$ cat config.mk
export PLATFORM = ihp-sg13g2
export DESIGN_NAME = imem_loader
export DESIGN_NICKNAME = d
export VERILOG_FILES = /design/src/rtl/mips_pkg.sv /design/src/rtl/imem_loader.sv
export SDC_FILE = /design/constraint.sdc
export NUM_CORES = 1
export LEC_CHECK = 0
export ABC_CLOCK_PERIOD_IN_PS = 1800
export BUFFER_PORTS_ARGS = -buffer_cell sg13g2_buf_1
export CORE_AREA = 30 30 217 266
export CTS_BUF_LIST = sg13g2_buf_4
export DETAILED_ROUTE_END_ITERATION = 10
export DIE_AREA = 0 0 247 296
export SYNTH_ARGS = -nofsm -noshare
export SYNTH_HDL_FRONTEND = slang
export SYNTH_SLANG_ARGS = --single-unit
$ cat constraint.sdc
create_clock -name clk -period 1.8 [get_ports clk]
set_input_delay 0.45 -clock clk [delete_from_list [all_inputs] [get_ports clk]]
set_output_delay 0.45 -clock clk [all_outputs]
set_load 0.02 [all_outputs]
$ cat src/rtl/mips_pkg.sv
// Shared types and constants for the MIPS boot path (program loader FSM states).
package mips_pkg;

  localparam int unsigned WORD_BYTES = 4;
  localparam int unsigned BYTE_W     = 8;
  localparam int unsigned WORD_W     = 32;
  localparam int unsigned LEN_W      = 16;
  localparam int unsigned BIDX_W     = 2;
  localparam int unsigned SHIFT_W    = (WORD_BYTES - 1) * BYTE_W;

  typedef enum logic [2:0] {
    LEN_HI,
    LEN_LO,
    DATA,
    CHECK,
    DONE,
    ERROR
  } loader_state_t;

  // Terminal states stop consuming bytes until a reload.
  function automatic logic accepts_bytes(input loader_state_t s);
    return (s != DONE) && (s != ERROR);
  endfunction

endpackage

$ cat src/rtl/imem_loader.sv
// Boot-time loader: assembles a length/word/checksum byte stream into instruction
// memory writes and holds the core in reset until a verified image is present.
module imem_loader
  import mips_pkg::*;
#(
  parameter int unsigned IMEM_DEPTH = 64,
  parameter logic [31:0] BASE_ADDR  = 32'h0
) (
  input  logic              clk,
  input  logic              reset,
  input  logic              byte_valid,
  input  logic [BYTE_W-1:0] byte_data,
  output logic              byte_ready,
  input  logic              reload,
  output logic              imem_we,
  output logic [WORD_W-1:0] imem_addr,
  output logic [WORD_W-1:0] imem_wdata,
  output logic              core_reset,
  output logic              done,
  output logic              error
);

  loader_state_t        state_q, state_d;
  logic [BIDX_W-1:0]    byte_idx_q, byte_idx_d;
  logic [LEN_W-1:0]     word_idx_q, word_idx_d;
  logic [LEN_W-1:0]     len_q, len_d;
  logic [BYTE_W-1:0]    xor_q, xor_d;
  logic [SHIFT_W-1:0]   shift_q, shift_d;

  logic                 ready_q, ready_d;
  logic                 we_q, we_d;
  logic [WORD_W-1:0]    addr_q, addr_d;
  logic [WORD_W-1:0]    wdata_q, wdata_d;
  logic                 core_rst_q, core_rst_d;
  logic                 done_q, done_d;
  logic                 error_q, error_d;

  logic                 xfer;
  logic [LEN_W-1:0]     len_full;
  logic [LEN_W-1:0]     word_idx_inc;
  logic                 last_byte_of_word;

  assign xfer              = byte_valid && ready_q;
  assign len_full          = {len_q[LEN_W-1:BYTE_W], byte_data};
  assign word_idx_inc      = word_idx_q + LEN_W'(1);
  assign last_byte_of_word = (byte_idx_q == BIDX_W'(WORD_BYTES - 1));

  // Next-state, counters and registered-output values.
  always_comb begin
    state_d    = state_q;
    byte_idx_d = byte_idx_q;
    word_idx_d = word_idx_q;
    len_d      = len_q;
    xor_d      = xor_q;
    shift_d    = shift_q;
    we_d       = 1'b0;
    addr_d     = addr_q;
    wdata_d    = wdata_q;
    core_rst_d = core_rst_q;
    done_d     = done_q;
    error_d    = error_q;

    unique case (state_q)
      LEN_HI: begin
        if (xfer) begin
          len_d[LEN_W-1:BYTE_W] = byte_data;
          xor_d                 = xor_q ^ byte_data;
          state_d               = LEN_LO;
        end
      end

      LEN_LO: begin
        if (xfer) begin
          len_d = len_full;
          xor_d = xor_q ^ byte_data;
          if (len_full == '0) begin
            state_d = CHECK;
          end else if (WORD_W'(len_full) > WORD_W'(IMEM_DEPTH)) begin
            state_d = ERROR;
            error_d = 1'b1;
          end else begin
            state_d = DATA;
          end
        end
      end

      DATA: begin
        if (xfer) begin
          xor_d      = xor_q ^ byte_data;
          byte_idx_d = byte_idx_q + BIDX_W'(1);
          if (last_byte_of_word) begin
            we_d       = 1'b1;
            addr_d     = BASE_ADDR + {word_idx_q[LEN_W-3:0], 2'b00} + {WORD_W'(word_idx_q[LEN_W-1:LEN_W-2]) << LEN_W};
            wdata_d    = {shift_q, byte_data};
            word_idx_d = word_idx_inc;
            if (word_idx_inc == len_q) begin
              state_d = CHECK;
            end
          end else begin
            shift_d = {shift_q[SHIFT_W-BYTE_W-1:0], byte_data};
          end
        end
      end

      CHECK: begin
        if (xfer) begin
          if (byte_data == xor_q) begin
            state_d    = DONE;
            done_d     = 1'b1;
            core_rst_d = 1'b0;
          end else begin
            state_d = ERROR;
            error_d = 1'b1;
          end
        end
      end

      DONE, ERROR: begin
        if (reload) begin
          state_d    = LEN_HI;
          byte_idx_d = '0;
          word_idx_d = '0;
          len_d      = '0;
          xor_d      = '0;
          shift_d    = '0;
          done_d     = 1'b0;
          error_d    = 1'b0;
          core_rst_d = 1'b1;
        end
      end

      default: begin
        state_d = LEN_HI;
      end
    endcase

    ready_d = accepts_bytes(state_d);
  end

  // State and output registers; reset drops any pending write strobe.
  always_ff @(posedge clk or negedge reset) begin
    if (!reset) begin
      state_q    <= LEN_HI;
      byte_idx_q <= '0;
      word_idx_q <= '0;
      len_q      <= '0;
      xor_q      <= '0;
      shift_q    <= '0;
      ready_q    <= 1'b1;
      we_q       <= 1'b0;
      addr_q     <= BASE_ADDR;
      wdata_q    <= '0;
      core_rst_q <= 1'b1;
      done_q     <= 1'b0;
      error_q    <= 1'b0;
    end else begin
      state_q    <= state_d;
      byte_idx_q <= byte_idx_d;
      word_idx_q <= word_idx_d;
      len_q      <= len_d;
      xor_q      <= xor_d;
      shift_q    <= shift_d;
      ready_q    <= ready_d;
      we_q       <= we_d;
      addr_q     <= addr_d;
      wdata_q    <= wdata_d;
      core_rst_q <= core_rst_d;
      done_q     <= done_d;
      error_q    <= error_d;
    end
  end

  assign byte_ready = ready_q;
  assign imem_we    = we_q;
  assign imem_addr  = addr_q;
  assign imem_wdata = wdata_q;
  assign core_reset = core_rst_q;
  assign done       = done_q;
  assign error      = error_q;

endmodule

Yosys cells after proc, flatten, opt, wreduce, memory -nomap -nowiden

Index checks and enable logic that the tools add are counted.
Widths: inputs -> output; s select.

Multiplexer cells: 46
Bitwise operators: 2
Equality and inequality tests: 22
Add/sub/neg operators: 3
Reductions and logical operators: 21
Magnitude comparators: 1

Operator list:

| kind                  | count |
|---|---|
| $mux 24               | 3 |
| $mux 16               | 3 |
| $pmux 24 s2           | 1 |
| $mux 8                | 4 |
| $pmux 16 s2           | 1 |
| $pmux 8 s2            | 2 |
| $mux 3                | 9 |
| $pmux 8 s3            | 1 |
| $ne 2x2->1 const B    | 11 |
| $add 16x18->19        | 1 |
| $add 16x1->16 const B | 1 |
| $eq 16x16->1          | 1 |
| $gt 16x7->1 const B   | 1 |
| $logic_not 16->1      | 1 |
| $reduce_and 4->1      | 4 |
| $mux 1                | 15 |
| $pmux 3 s5            | 1 |
| $reduce_and 3->1      | 4 |
| $reduce_bool 2->1     | 5 |
| $eq 8x8->1            | 1 |
| $xor 8x8->8           | 1 |
| $reduce_and 7->1      | 1 |
| $eq 3x2->1 const B    | 2 |
| $eq 3x3->1 const B    | 2 |
| 15 further kinds      | 19 |

Bits of input ports: 12
Logic and storage cells: 109
Output and inout port bits: 69
Flip-flop bits (word level): 138

Depth between registers and ports, before layout

Gate-level depths: netlist of the first run.

Word-level depth: 8
Gate-level depth with buffers: 10
Mapped depth without buffers: 7

Worst setup path before layout of the first run

No wires, ideal clock.

Kind: input -> register
From: input byte_valid
To: register state_q[0]
Data arrival time: 1.329 ns
Stages on the path: 8
Setup time: 0.127 ns
Setup slack: 0.344 ns
Cell sequence: nand2b_1 > nor3_2 > nand3_1 > buf_2 > inv_4 > nand4_1 > or4_1 > o21ai_1

Word-level cells in the longest chain between the ends: 3
Elaborated cells on any way between the ends: 6
Classes of those cells: mux (5); reduce/logical (1)

Ends and longest elaborated chain:

| what                      | line               | text |
|---|---|---|
| start: declaration        | imem_loader.sv:11  | `input logic byte_valid,` |
| $logic_and 1x1->1 (*)     | imem_loader.sv:43  | `assign xfer = byte_valid && ready_q;` |
| $mux 3 (on tied branches) | -                  |  |
| $pmux 3 s5 (*)            | imem_loader.sv:63  | `unique case (state_q)` |
| via state_d[0]            | imem_loader.sv:23  | `loader_state_t state_q, state_d;` |
| end signal: assignment    | imem_loader.sv:157 | `state_q <= state_d;` |
| end: declaration          | imem_loader.sv:23  |  |

The timed path passes the listed nets; every way through them passes the cells marked *.
A chain may end at the register's enable or synchronous reset.

Worst setup path after layout of the first run

From: register word_idx_q[1]
To: register state_q[0]

Word-level cells in the longest chain between the ends: 6

Ends and longest elaborated chain:

| what                     | line               | text |
|---|---|---|
| start: declaration       | imem_loader.sv:25  | `logic [LEN_W-1:0] word_idx_q, word_idx_d;` |
| start signal: assignment | imem_loader.sv:159 | `word_idx_q <= word_idx_d;` |
| $add 16x1->16            | imem_loader.sv:45  | `assign word_idx_inc = word_idx_q + LEN_W'(1);` |
| $eq 16x16->1             | imem_loader.sv:96  | `if (word_idx_inc == len_q) begin` |
| $mux 3                   | imem_loader.sv:96  |  |
| $mux 3                   | imem_loader.sv:91  | `if (last_byte_of_word) begin` |
| $mux 3                   | imem_loader.sv:88  | `if (xfer) begin` |
| $pmux 3 s5               | imem_loader.sv:63  |  |
| via state_d[0]           | imem_loader.sv:23  |  |

The timed path passes the listed nets, and every way through them passes these cells.

==> results of run 1 <==
[final cells by class]
cell class                 instances  area, um2
inverter                          40        223
tie                               16        116
clock inverter                     6       32.7
clock buffer                      49        711
fill                            2959      31700
multi-input combinational        395       3920
sequential                       122       5980
timing repair buffer             145       1100
[power by group through the flow]
stage | clock network [mW] | registers (mW) | logic [mW]
after floorplan | 0 | 4.35 | 0.924
after global placement | 0 | 4.41 | 1.17
final | 1.72 | 4.38 | 1.20
after global routing | 1.89 | 4.42 | 1.35
after CTS | 1.76 | 4.38 | 1.20
after detailed placement | 0 | 4.42 | 1.20
[metrics by stage]
| step | util | worst slack [ps] |
|---|---|---|
| 6_report | 0.276 | 275 |
| 5_1_grt | 0.276 | 130 |
| 2_1_floorplan | - | 344 |
| 3_5_place_dp | 0.259 | 123 |
| 4_1_cts | 0.276 | 270 |
| 3_3_place_gp | 0.259 | 167 |
[sequential cells by signal (all words and copies together), names as in the netlist]
| name | count |
|---|---|
| imem_wdata | 32 |
| shift_q | 24 |
| imem_addr | 16 |
| len_q | 16 |
| word_idx_q | 16 |
| xor_q | 8 |
| state_q | 3 |
| byte_idx_q | 2 |
| byte_ready | 1 |
| core_reset | 1 |
| done | 1 |
| error | 1 |
| imem_we | 1 |
[worst min-delay path by stage]
stage	start	endpoint	slack [ps]	depth (start not counted)
5_1_grt	byte_data[5]	shift_q[5]	270	3
3_5_place_dp	shift_q[2]	shift_q[10]	270	2
4_1_cts	shift_q[2]	shift_q[10]	280	2
2_1_floorplan	shift_q[2]	shift_q[10]	260	2
3_3_place_gp	imem_wdata[30]	imem_wdata[30]	270	2
6_report	imem_addr[15]	imem_addr[15]	280	2
[worst max-delay path: stages, from the launching register on]
cell and delay [ps]:
dfrbpq_1 260, nand4_1 160, buf_1 170, nor4_1 280, xnor2_1 150, nand2_1 90, or4_1 180, o21ai_1 90
[layer usage]
metal / vias up / share of wire / global-route usage
Metal5: - / 0 / 0
Metal4: 0 / 0.019 / 0
Metal3: 65 / 0.41 / 0.0579
Metal2: 2115 / 0.57 / 0.108
Metal1: 2450 / - / -
[placed cells by master, fill, tap and decap left out, drive strengths merged, types with 4 or more instances in the layout]
cell type	Yosys	layout
nor2	32	32
dfrbpq	122	122
xor2	7	7
tielo	1	16
nor2b	4	4
nor3	9	9
nand4	12	12
o21ai	109	109
nor4	7	7
inv	40	46
nand2	84	84
a22oi	10	10
nand3	25	25
or4	4	4
buf	68	194
mux2	31	31
and2	5	5
nand2b	18	18
a21oi	13	13
xnor2	19	19
[cell families after synthesis]
group / after synthesis / synth area share
AO/OA/AOI/OAI: 134 / 0.115
multiplexers: 31 / 0.0523
flip-flops: 122 / 0.556
buffers and inverters: 108 / 0.0788
AND/OR/NAND/NOR: 204 / 0.162
XOR/XNOR: 26 / 0.0351
other: 1 / 0.000675
==> summary.txt, run 1 <==
STA
  – Final Slew Violations: 0
  – Max-fanout violation count: 1
  – Slew margin rel.: 0.884
  – Setup violations, final: 0
  – Fmax: 0.656 GHz
  – Unrepaired setup endpoints after global routing: no
  – Crit share post-route: 0.847
  – Worst clock skew: ~9 ps
  – Min Tclk post-route: ~1500 ps
  – Setup TNS: 0 ps
  – Final hold violation count: 0
  – Hold_ws: between 200 and 300 ps
  – Worst slew pin tran: 290 ps

Power
  – P_sw: around 1.6 mW
  – Register share of total power: 0.599
  – Power Density: around 600 mW/mm2
  – Switching fraction of total power: 0.225
  – Leakage: about 2000 nW
  – Clock share of power: 0.236
  – Internal power: roughly 5.7 mW
  – Comb power frac: 0.165
  – Total power: ~7.3 mW
  – Worst vdd ir: ~0.013 V

Routing
  – Routed Metal4 length: 426 um
  – WL final: roughly 22 mm
  – WL/cell: 28.8 um
  – Detail Route Antenna Nets: 0
  – Routed vias/inst: 5.99
  – Via count: ~4600
  – Initial DRC Count: between 200 and 250
  – DRT Metal2 WL: roughly 13 mm
  – DRC errors left: 0
  – Metal3 wire len: around 9.1 mm
  – DRT Pass-1 Iters: 4

Worst setup path
  – Crit path from: word_idx_q[1]
  – Cells on worst reg2reg path: 7
  – Crit path to: state_q[0]
  – Worst-path fanout max: 7
  – R2r endpoint: state_q[0]
  – Worst Setup End Kind: register
  – Worst Setup Path Type: register to register
  – Worst path required time: about 2000 ps
  – CP arrival: 1770 ps
  – Crit path launch type: register
  – FF-to-FF setup slack: ~280 ps
  – Worst r2r src: word_idx_q[1]

Status
  – Failing checks: max-fanout violations
  – Status: complete, but fails checks

Logic synthesis
  – Part of the Yosys area used for sequential elements: 0.556
  – Top post-synthesis cells by area: dfrbpq_1, o21ai_1, nand2_1
  – #FFs+latches synth: approximately 120
  – Syn Area/Cell: approximately 17 um2
  – Synth top cells by count: dfrbpq_1, o21ai_1, nand2_1
  – Library cells used by synthesis: 31
  – Most common cell in the netlist: dfrbpq_1
  – Dominant cell type by area after synthesis: dfrbpq_1
  – Synthesis Warnings: 1
  – Mapped cell area: ~0.011 mm2
  – Top cell type's share of synthesized area: 0.556
  – Synthesized instance count: 626
  – Synth Flop Type: dfrbpq_1

Layout
  – Antenna Cells: 0
  – Area Growth Syn to Fin: 12.4%
  – Post-Layout Cell Count: approximately 770
  – # nets final: approximately 780
  – Finished Cell Area: 0.0121 mm2
  – Share of cells above drive strength 1: 0.0893

Global routing
  – GRT Residual Overflow: 0
  – First-pass GRT wire length: between 30 and 40 mm
  – GRT Resource Usage Total: 0.0403
  – Initial antenna violation count: 0
  – Vias in the first global route: approximately 4800
  – Largest net degree at the start of global routing: 17

Floorplan
  – Standard-cell rows: 62
  – DIE WIDTH: 247 um
  – Tapcells: 0
  – I/O pin count: slightly above 80
  – Core region area: about 0.044 mm2
  – Initial Utilization: 0.246
  – Die area: roughly 0.073 mm2
  – Die Span Y: about 300 um

Clocking
  – Longest Clk Path Bufs: 3
  – Post_cts resized: 0
  – Root Driver: buf_4
  – Clock Sinks: 122
  – Cts bufs inserted: 49
  – Hold-fix buffers, CTS: 0
  – H-tree level count: 5
  – CTS tree: done
  – Clk pin slew, worst setup/hold paths: 40 ps
  – Setup repair bufs after CTS: 0
  – Worst skew pair latency: approximately 380 ps

Placed design
  – Placed Area: 0.0113 mm2
  – IO Port Bufs: 64
  – Routability congestion estimate: between 0.5 and 0.6
  – Cell Count Post-Placement: roughly 720
  – Placed wire-length estimate: 17.6 mm

Min path
  – Hold WC Path Type: register to register

Flow run
  – Max cap viols: 0
Note: power is estimated with default switching activity, not from simulation.
==> run 2: changes to the inputs <==
--- a/config.mk
+++ b/config.mk
@@ -5,7 +5,7 @@
 export SDC_FILE = /design/constraint.sdc
 export NUM_CORES = 1
 export LEC_CHECK = 0
-export ABC_CLOCK_PERIOD_IN_PS = 1800
+export ABC_CLOCK_PERIOD_IN_PS = 1400
 export BUFFER_PORTS_ARGS = -buffer_cell sg13g2_buf_1
 export CORE_AREA = 30 30 217 266
 export CTS_BUF_LIST = sg13g2_buf_4
==> constraint.sdc (replaced) <==
create_clock -name clk -period 1.4 [get_ports clk]
set_input_delay 0.35 -clock clk [delete_from_list [all_inputs] [get_ports clk]]
set_output_delay 0.35 -clock clk [all_outputs]
set_load 0.02 [all_outputs]
==> summary.txt, run 2 (synthesis gave the netlist of run 1 again) <==
Status
  – Status: complete, but fails checks
  – Failing checks: max-fanout violations

Power
  – Total power: between 9 and 10 mW
  – Worst vdd ir: around 0.011 V
  – Power Density: 755 mW/mm2
  – Internal power: roughly 7.3 mW
  – Comb power frac: 0.174
  – Leakage: between 1500 and 2000 nW
  – Switching fraction of total power: 0.226
  – P_sw: about 2.1 mW
  – Register share of total power: 0.591
  – Clock share of power: 0.235

Routing
  – WL final: around 23 mm
  – DRT Pass-1 Iters: 5
  – Detail Route Antenna Nets: 0
  – Metal3 wire len: roughly 9.3 mm
  – DRC errors left: 0
  – Routed vias/inst: 5.95
  – Routed Metal4 length: between 600 and 700 um
  – WL/cell: about 28 um
  – Via count: around 4800
  – Initial DRC Count: roughly 250
  – DRT Metal2 WL: about 12 mm

Layout
  – Antenna Cells: 0
  – Fillers: 2979
  – Share of cells above drive strength 1: 0.126
  – Post-Layout Cell Count: between 800 and 900
  – Area Growth Syn to Fin: 16.9%
  – Util after Layout: 0.287
  – Most common cell after layout, fill and taps aside: buf_1
  – # nets final: 811
  – Max FFs per register: 32
  – Commonest cells after routing, fill and taps aside: buf_1, dfrbpq_1, o21ai_1

Clocking
  – Root Driver: buf_4
  – Longest Clk Path Bufs: 3
  – H-tree level count: 5
  – CTS tree: done
  – Cts bufs inserted: 49
  – Clk pin slew, worst setup/hold paths: about 40 ps
  – Worst skew pair latency: about 380 ps
  – Clock Sinks: about 120

Worst setup path
  – Crit path cell chain: buf_1 > nand2_1 > nor3_1 > mux2_1 > nand2_1 > or4_1 > o21ai_1
  – Most used cell, CP: nand2_1
  – Worst path required time: 1650 ps
  – Worst Setup End Kind: register
  – Crit path launch type: register
  – Worst Setup Path Type: register to register
  – CP arrival: 1550 ps
  – Largest stage delay, worst path: 220 ps
  – Crit-path slowest cell: nor3_1
  – FF-to-FF setup slack: just over 100 ps
  – Worst-path fanout max: 4

STA
  – Crit share post-route: 0.926
  – Final hold violation count: 0
  – Slew margin rel.: 0.913
  – Setup violations, final: 0
  – Unrepaired setup endpoints after global routing: no
  – Max-fanout violation count: 1
  – Fmax: ~0.77 GHz
  – Worst slew pin tran: between 200 and 250 ps
  – Worst Setup Slack, final: between 100 and 150 ps
  – Final Slew Violations: 0
  – Worst clock skew: approximately 8.4 ps
  – Min Tclk post-route: around 1300 ps

Global routing
  – GRT Resource Usage Total: 0.0410
  – Initial antenna violation count: 0
  – Vias in the first global route: between 4000 and 5000
  – First-pass GRT wire length: roughly 34 mm
  – Largest net degree at the start of global routing: 17
  – GRT Residual Overflow: 0

Min path
  – Hold WC Path Type: primary input to register

Placed design
  – Routability congestion estimate: 0.506
  – Placed wire-length estimate: ~18 mm
  – DP Worst Slack: -84.5 ps
  – Cell Count Post-Placement: ~750
  – IO Port Bufs: 64

Flow run
  – Max cap viols: 0

Floorplan
  – Tapcells: 0
  – Initial Utilization: 0.246
  – Die area: approximately 0.073 mm2
  – Die Span Y: 296 um
  – Core region area: ~0.044 mm2
  – DIE WIDTH: about 250 um
  – I/O pin count: 81
  – Standard-cell rows: between 60 and 70
-- run 2: timing repair --
item	CTS	global route
gates resized for setup	2	7
hold buffers	0	0
setup endpoints to repair	1	2
pin swaps	1	9
setup buffers	1	1
-- run 2: area by class of cell --
class | instances | area [um2] | area share
Multi-Input combinational cell | 395 | 3950 | 0.315
Clock buffer | 49 | 711 | 0.0566
Clock inverter | 6 | 32.7 | 0.00260
Tie cell | 16 | 116 | 0.00924
Timing Repair Buffer | 175 | 1550 | 0.123
Sequential cell | 122 | 5980 | 0.476
Inverter | 40 | 223 | 0.0178
-- run 2: layer usage --
layer,vias to the layer above,track usage,part of all wire
Metal1,2506,-,-
Metal4,2,0,0.031
Metal2,2150,0.108,0.55
Metal5,-,0,0.00036
Metal3,119,0.0611,0.41
-- run 2: power groups by stage --
stage	Sequential (mW)	Clock (mW)	Combinational, mW
2_1_floorplan	5.59	0	1.19
3_3_place_gp	5.66	0	1.60
3_5_place_dp	5.66	0	1.65
4_1_cts	5.61	2.26	1.65
5_1_grt	5.65	2.45	1.86
6_report	5.61	2.23	1.65
-- run 2: stage by stage --
stage	area, um2	setup TNS [ps]	hold slack (ps)
5_1_grt	12600	0	191
3_3_place_gp	11800	-707	271
2_1_floorplan	10900	0	262
6_report	12600	0	230
3_5_place_dp	11800	-1500	273
4_1_cts	12500	0	214
-- run 2: worst paths after layout --
path | start | cells after the start | to
worst max-delay path | word_idx_q[5] | 7 | state_q[0]
worst min-delay path | byte_data[7] | 3 | len_q[15]
worst max register to register | word_idx_q[5] | 7 | state_q[0]
worst min register to register | imem_wdata[24] | 2 | imem_wdata[24]
max in group asynchronous | reset | 3 | shift_q[6]
min in group asynchronous | reset | 1 | imem_wdata[31]
-- run 2: worst max-delay path, delay by kind of cell, from the launching register on --
family          cells  cell delay (ps)
simple gates        4              610
mux                 1              160
buf+inv             1              120
flops               1              180
compound gates      1              100
==> run 3: changes to the inputs <==
--- a/config.mk
+++ b/config.mk
@@ -7,10 +7,13 @@
 export LEC_CHECK = 0
 export ABC_CLOCK_PERIOD_IN_PS = 1400
 export BUFFER_PORTS_ARGS = -buffer_cell sg13g2_buf_1
-export CORE_AREA = 30 30 217 266
+export CELL_PAD_IN_SITES_DETAIL_PLACEMENT = 1
+export CELL_PAD_IN_SITES_GLOBAL_PLACEMENT = 1
+export CORE_AREA = 30 30 173 211
 export CTS_BUF_LIST = sg13g2_buf_4
 export DETAILED_ROUTE_END_ITERATION = 10
-export DIE_AREA = 0 0 247 296
+export DIE_AREA = 0 0 203 241
+export PLACE_DENSITY_LB_ADDON = 0.1
 export SYNTH_ARGS = -nofsm -noshare
 export SYNTH_HDL_FRONTEND = slang
 export SYNTH_SLANG_ARGS = --single-unit
==> summary.txt, run 3 (synthesis gave the netlist of run 1 again) <==
Layout
  – Most common cell after layout, fill and taps aside: buf_1
  – Area Growth Syn to Fin: 18.5%
  – Share of cells above drive strength 1: 0.128
  – Antenna Cells: 0
  – Commonest cells after routing, fill and taps aside: buf_1, dfrbpq_1, o21ai_1
  – Max FFs per register: 32
  – Util after Layout: 0.503
  – # nets final: 822

Worst setup path
  – FF-to-FF setup slack: 60 ps
  – Levels on crit path: 7
  – Crit path cell chain: buf_2 > xnor2_1 > mux2_1 > o21ai_1 > nand4_1 > or4_1 > o21ai_1
  – Largest stage delay, worst path: approximately 240 ps
  – Worst path required time: roughly 1600 ps
  – R2r endpoint: state_q[0]
  – Most used cell, CP: o21ai_1
  – Crit path buf inv count: 1
  – Worst Setup End Kind: register
  – Top cell family by delay on the critical path: simple AND/OR/NAND/NOR gates
  – Worst r2r src: word_idx_q[3]
  – Worst Setup Path Type: register to register
  – CP arrival: around 1600 ps
  – Crit path launch type: register
  – Cells on worst reg2reg path: 7
  – Worst-path fanout max: 6
  – Crit-path slowest cell: or4_1

Power
  – Register share of total power: 0.588
  – Power Density: 752 mW/mm2
  – Switching fraction of total power: 0.230
  – Internal power: about 7.4 mW
  – P_sw: ~2.2 mW
  – Clock share of power: 0.235
  – Comb power frac: 0.177
  – Worst vdd ir: about 0.0077 V
  – Total power: approximately 9.6 mW
  – Leakage: 782 nW

Routing
  – Via count: between 4000 and 5000
  – DRC errors left: 0
  – Detail Route Antenna Nets: 0
  – Initial DRC Count: roughly 230
  – WL/cell: ~28 um
  – DRT Pass-1 Iters: 4
  – Routed vias/inst: about 6
  – WL final: 23.2 mm

STA
  – Worst Setup Slack, final: 59.2 ps
  – Worst slew pin tran: about 260 ps
  – Max-fanout violation count: 1
  – Setup TNS: 0 ps
  – Crit share post-route: 0.958
  – Min Tclk post-route: 1340 ps
  – Hold_ws: around 240 ps
  – Setup violations, final: 0
  – Worst clock skew: about 16 ps
  – Unrepaired setup endpoints after global routing: yes
  – Final hold violation count: 0
  – Fmax: 0.746 GHz
  – Slew margin rel.: 0.896
  – Final Slew Violations: 0

Global routing
  – GRT Resource Usage Total: 0.0630
  – First-pass GRT wire length: around 36 mm
  – Initial antenna violation count: 0
  – Vias in the first global route: a little over 5000
  – Largest net degree at the start of global routing: 17
  – GRT Residual Overflow: 0

Placed design
  – Placed wire-length estimate: 18.1 mm
  – DP Worst Slack: -156 ps
  – IO Port Bufs: 64
  – Routability congestion estimate: 0.527

Floorplan
  – Core region area: 0.0253 mm2
  – I/O pin count: between 80 and 90
  – Die area: 0.0489 mm2
  – DIE WIDTH: between 200 and 250 um
  – Tapcells: 0
  – Standard-cell rows: between 40 and 50
  – Die Span Y: between 200 and 250 um
  – Initial Utilization: 0.425

Clocking
  – Clk pin slew, worst setup/hold paths: ~40 ps
  – H-tree level count: 5
  – Cts bufs inserted: 49
  – CTS tree: done
  – Clock Sinks: about 120
  – Longest Clk Path Bufs: 3
  – Root Driver: buf_4
  – Worst skew pair latency: approximately 380 ps

Status
  – Status: complete, but fails checks
  – Failing checks: max-fanout violations

Min path
  – Hold depth: 3
  – Hold path endpoint: xor_q[1]
  – Hold WC Path Type: primary input to register
  – Worst Hold Launch: byte_data[1]

Flow run
  – Max cap viols: 0
[run 3: cell types whose count changed in the layout (fill, tap and decap cells not counted), moves of 2 or more]
cell and delta:
buf_1 +11, buf_2 -10, buf_4 +4, buf_8 +7, dfrbpq_1 -2, dfrbpq_2 +2
[run 3: cell type report]
| type | instances | area, um2 |
|---|---|---|
| Inverter | 40 | 223 |
| Multi-Input combinational cell | 395 | 3960 |
| Sequential cell | 122 | 5990 |
| Clock inverter | 6 | 32.7 |
| Timing Repair Buffer | 186 | 1720 |
| Tie cell | 16 | 116 |
| Fill cell | 1706 | 12600 |
| Clock buffer | 49 | 711 |
[run 3: layer usage]
| layer | wire length [um] | part of all wire | track usage | up-vias |
|---|---|---|---|---|
| Metal1 | - | - | - | 2533 |
| Metal2 | 12800 | 0.55 | 0.159 | 2228 |
| Metal3 | 10200 | 0.44 | 0.0992 | 44 |
| Metal4 | 215 | 0.0093 | 0 | 0 |
| Metal5 | 0 | 0 | 0 | - |
[run 3: worst min-delay path: stages]
cell and delay (ps):
buf_1 110, nand2b_1 60, o21ai_1 60
[run 3: through the flow]
step | instances | instance area, um2
detailed placement | 752 | 11900
global route | 814 | 12700
floorplan | 641 | 10900
finish | 814 | 12700
global placement | 752 | 11900
CTS | 808 | 12700
[run 3: how the worst max path moves through the flow]
stage	endpoint	slack (ps)	from
5_1_grt	state_q[0]	-40	word_idx_q[3]
6_report	state_q[0]	60	word_idx_q[3]
3_5_place_dp	imem_addr[15]	-160	byte_valid
4_1_cts	state_q[0]	10	word_idx_q[2]
2_1_floorplan	state_q[0]	40	byte_valid
3_3_place_gp	imem_addr[10]	-130	byte_valid
[run 3: repair_timing]
item,in CTS,in global routing
setup buffers,1,6
pin swaps,1,12
endpoints found under the setup margin,1,17
resized for setup,5,12
hold buffers,0,0
[run 3: power groups by stage]
stage,clock (mW),sequential (mW),combinational [mW]
2_1_floorplan,0,5.59,1.19
3_3_place_gp,0,5.67,1.63
3_5_place_dp,0,5.69,1.68
4_1_cts,2.28,5.64,1.69
5_1_grt,2.46,5.68,1.90
6_report,2.25,5.63,1.70
